[config.mk]
export PLATFORM = ihp-sg13g2
export DESIGN_NAME = prog_counter
export DESIGN_NICKNAME = d
export VERILOG_FILES = /design/src/rtl/rat_pkg.sv /design/src/rtl/pc_isr_tracker.sv /design/src/rtl/prog_counter.sv
export SDC_FILE = /design/constraint.sdc
export NUM_CORES = 1
export LEC_CHECK = 0
export BUFFER_PORTS_ARGS = -buffer_cell sg13g2_buf_4
export CAP_MARGIN = 20
export CORE_MARGIN = 17
export CORE_UTILIZATION = 51
export DETAILED_ROUTE_END_ITERATION = 8
export GPL_TIMING_DRIVEN = 0
export PLACE_DENSITY = 0.84
export RECOVER_POWER = 25
export SLEW_MARGIN = 20
export SYNTH_ARGS = -nofsm -noshare
export SYNTH_HDL_FRONTEND = slang
export SYNTH_SLANG_ARGS = --single-unit
export TNS_END_PERCENT = 30
[constraint.sdc]
create_clock -name CLK -period 1 [get_ports CLK]
set_input_delay 0.1 -clock CLK [delete_from_list [all_inputs] [get_ports CLK]]
set_output_delay 0.1 -clock CLK [all_outputs]
set_load 0.05 [all_outputs]
[src/rtl/rat_pkg.sv]
// rat_pkg: shared RAT MCU constants and the ISR tracker state type.
package rat_pkg;
  localparam int PC_WIDTH = 10;
  localparam logic [PC_WIDTH-1:0] INT_VECTOR = 10'h3FF;
  typedef enum logic [0:0] {NORMAL = 1'b0, ISR = 1'b1} isr_state_t;
endpackage

[src/rtl/pc_isr_tracker.sv]
// pc_isr_tracker: interrupt-service state, return address capture and sticky nest error.
module pc_isr_tracker
  import rat_pkg::*;
#(
  parameter int WIDTH = PC_WIDTH
) (
  input  logic             CLK,
  input  logic             RST,
  input  logic             i_vec_ld,
  input  logic             i_reti,
  input  logic [WIDTH-1:0] i_pc,
  output logic             o_in_isr,
  output logic [WIDTH-1:0] o_ret_addr,
  output logic             o_nest_err
);
  isr_state_t       r_state;
  logic [WIDTH-1:0] r_ret;
  logic             r_nest;
  always_ff @(posedge CLK) begin
    if (RST) begin
      r_state <= NORMAL;
      r_ret   <= '0;
      r_nest  <= 1'b0;
    end else if (r_state == ISR) begin
      // RETI takes precedence so a return that reloads the vector is not a nest
      if (i_reti) r_state <= NORMAL;
      else if (i_vec_ld) r_nest <= 1'b1;
    end else if (i_vec_ld) begin
      r_state <= ISR;
      r_ret   <= i_pc;
    end
  end
  assign o_in_isr   = (r_state == ISR);
  assign o_ret_addr = r_ret;
  assign o_nest_err = r_nest;
endmodule

[src/rtl/prog_counter.sv]
// prog_counter: RAT MCU program counter with ISR tracking.
// Optional wrap detector and WRAP_ERR port enabled by defining PC_WRAP_DET_EN.
module prog_counter
  import rat_pkg::*;
#(
  parameter int               WIDTH   = PC_WIDTH,
  parameter logic [WIDTH-1:0] INT_VEC = INT_VECTOR
) (
  input  logic             CLK,
  input  logic             RST,
  input  logic [WIDTH-1:0] DIN,
  input  logic             PC_LD,
  input  logic             PC_INC,
  input  logic             RETI,
  output logic [WIDTH-1:0] PC_COUNT,
  output logic             IN_ISR,
  output logic [WIDTH-1:0] RET_ADDR,
  output logic             NEST_ERR
`ifdef PC_WRAP_DET_EN
  ,
  output logic             WRAP_ERR
`endif
);
  logic [WIDTH-1:0] r_pc;
  logic             w_vec_ld;
  assign w_vec_ld = PC_LD && (DIN == INT_VEC);
  always_ff @(posedge CLK) begin
    if (RST) r_pc <= '0;
    else if (PC_LD) r_pc <= DIN;
    else if (PC_INC) r_pc <= r_pc + WIDTH'(1);
  end
  assign PC_COUNT = r_pc;
`ifdef PC_WRAP_DET_EN
  logic r_wrap;
  always_ff @(posedge CLK) begin
    if (RST) r_wrap <= 1'b0;
    else if (PC_INC && !PC_LD && (r_pc == '1)) r_wrap <= 1'b1;
  end
  assign WRAP_ERR = r_wrap;
`endif
  pc_isr_tracker #(.WIDTH(WIDTH)) u_isr (
    .CLK        (CLK),
    .RST        (RST),
    .i_vec_ld   (w_vec_ld),
    .i_reti     (RETI),
    .i_pc       (r_pc),
    .o_in_isr   (IN_ISR),
    .o_ret_addr (RET_ADDR),
    .o_nest_err (NEST_ERR)
  );
endmodule

==> impl_results.md <==
- Status: completed
- Slew margin rel.: 0.905
- Routed Antenna Nets: 0
- Initial Utilization: 0.533
- # IOs: 37
- FILL cells: ~160
- FF+latch count, synth: 22
- Clock latency on the worst-skew pair: 200 ps
- Clock transition at path regs: ~70 ps
- Clk buf depth: 2
- DRT Pass-1 Iters: 4
- Core Region: around 0.0037 mm2
- Ratio of final minimum period to clock period: 0.967
- Clock Skew: roughly 8.9 ps
- Share of layout cells above drive strength 1: 0.259
- Slowest Stage Delay on Critical Path: 210 ps
- Final setup viols: 0
- Post-layout worst setup margin: 32.6 ps
- Total Routing Usage GR: 0.0721
- First-pass GRT wire length: slightly above 7000 um
- Synth area leaders: dfrbpq_1, nand2_1, a21oi_1, xnor2_1, o21ai_1
- Seq/Total Area, Yosys: 0.540
- # Taps: 0
- CP required: 1080 ps
- Cts bufs inserted: 5
- Routed wire length: between 4000 and 5000 um
- Crit-path cells: nand4_1 -> buf_2 -> nor4_2 -> xnor2_1 -> o21ai_1
- CP top delay family: simple AND/OR/NAND/NOR gates
- PortBufs: 35
- CTS tree: built
- Multi-input combinational cell area: ~910 um2
- Drt initial violations: 56
- Critical Path Source Type: register
- Syn-to-layout area delta: 44.2%
- Slew Viols, Final: 0
- H-Tree Depth: 2
- RSZ-0062 raised after global routing: yes
- Cell-internal power: between 0.001 and 0.0015 W
- DR WL/cell: about 22 um
- Setup TNS: 0 ps
- Hold Path Class: input pin to register
- Netlist Area Pre-Place: 0.00200 mm2
- Vias post-DR: 1116
- DP Worst Slack: -195 ps
- CP Class: register to register
- Vias in the first global route: about 1.1k
- PnR Total Power: roughly 0.0017 W
- Final number of hold-violating endpoints: 0
- Pin count of the biggest net entering global routing: 9
- Fmax achieved: between 1000 and 1500 MHz
- Switching power: between 0.0003 and 0.0004 W
- Actual slew at the worst max-slew pin: ~240 ps
- Pwr dens: roughly 600 mW/mm2
- Global route overflow: 0
- Synth warnings: 1
- Yosys cell types: 22
- Initial antenna violation count: 0
- Power share of the clock group: 0.172
- Max-cap violations: 0
- DR DRC count: 0
- CTS root buf: buf_2
- Slowest CP cell: dfrbpq_2
- Buf+Inv Stages, Crit Path: 1
- Post-DP HPWL: around 3500 um
- Critical-path maximum fanout: 3
- Sequential Power Share: 0.712
- Die X: about 97 um
- Switching share of power: 0.192
- Share of Yosys cell area claimed by the top area cell type: 0.540
- Die area: between 0.009 and 0.01 mm2
- Yosys top cell by area: dfrbpq_1
- N_diodes: 0
- Most frequent cells in the layout: nand2_1, buf_4, buf_1, tiehi, a21oi_1
- Seq. cell area: between 0.001 and 0.0015 mm2
- VDD IR max: between 10 and 15 mV
- Final nets: 220
- Die H: 96.6 um
- Cells after Synth: about 120
- Static Leak: ~75 nW
- Max-fanout violation count: 0
- CP endpoint kind: register
- Fin crit period: approximately 970 ps
- # rows: 16
- Mean Syn Cell Area: approximately 16 um2
- Clk sinks: 22
- Combinational power share: 0.115
- Drt via density: between 5 and 6
- WP data arrival: 1050 ps
- Routability Congestion: 0.543
[worst register-to-register path: stages, from the launching register on]
cell      delay [ps]
dfrbpq_2         210
nand4_1          150
buf_2            120
nor4_2           150
xnor2_1          130
o21ai_1           90
[cells by family after synthesis]
logic type             after synthesis  share of synthesized area
AO/OA/AOI/OAI                       29                      0.132
buffers and inverters                9                     0.0291
other                                1                    0.00364
flip-flops                          22                      0.540
XOR/XNOR                             9                     0.0655
AND/OR/NAND/NOR                     53                      0.230
[sequential cells by signal, indices dropped and copies added (netlist names)]
signal	cells
u_isr.o_nest_err	1
u_isr.o_ret_addr	10
u_isr.o_in_isr	1
PC_COUNT	10
[Yosys cell counts, drive strengths merged]
master / n
or4: 1
o21ai: 8
nor3: 4
nand3b: 1
xnor2: 8
nand3: 3
and2: 1
nor2: 3
and4: 1
nand2b: 2
nor4: 3
and3: 1
buf: 4
nand2: 31
nand4: 2
dfrbpq: 22
inv: 5
tiehi: 1
a21oi: 21
xor2: 1
[power groups by stage]
stage	Sequential (W)	Clock, W	Combinational (W)
finish	0.00123	0.000298	0.000200
global route	0.00123	0.000343	0.000218
CTS	0.00124	0.000303	0.000180
detailed placement	0.00126	0	0.000179
global placement	0.00126	0	0.000173
floorplan	0.00129	0	0.0000564
[metal layers]
metal	GRT usage	wire, um
Metal2	0.190	2430
Metal4	0	160
Metal3	0.110	1950
Metal5	0	0
[area by class of cell]
type | instances | area share
repair buffers | 55 | 0.213
flip-flops and latches | 22 | 0.378
clock inverters | 2 | 0.00378
clock buffers | 5 | 0.0158
plain buffers | 3 | 0.00757
tie cells | 22 | 0.0555
multi-input cells | 91 | 0.317
inverters | 5 | 0.00946
[through the flow]
step           cells  hold WS (ps)   util  cell area (um2)
3_3_place_gp     179           279  0.712             2670
2_1_floorplan    144           206      -             2160
5_1_grt          205          55.8  0.768             2880
3_5_place_dp     183           287  0.720             2700
4_1_cts          192          71.2  0.745             2790
6_report         205          73.9  0.768             2880
[path summary, 6_finish.rpt]
kind                                     startpoint                  end  slack (ps)  depth (start not counted)
worst max-delay path                    PC_COUNT[2]          PC_COUNT[9]          30                          5
worst min-delay path                         DIN[2]          PC_COUNT[2]          70                          3
worst max register to register          PC_COUNT[2]          PC_COUNT[9]          30                          5
worst min register to register  u_isr.o_ret_addr[6]  u_isr.o_ret_addr[6]         300                          2
[timing repair]
action	4_1_cts	5_1_grt
gates cloned	0	0
hold buffers	0	0
setup buffers	2	14
resized for setup	4	10
pin swaps	2	6
setup endpoints to repair	13	15
Note: power is estimated with default switching activity, not from simulation.
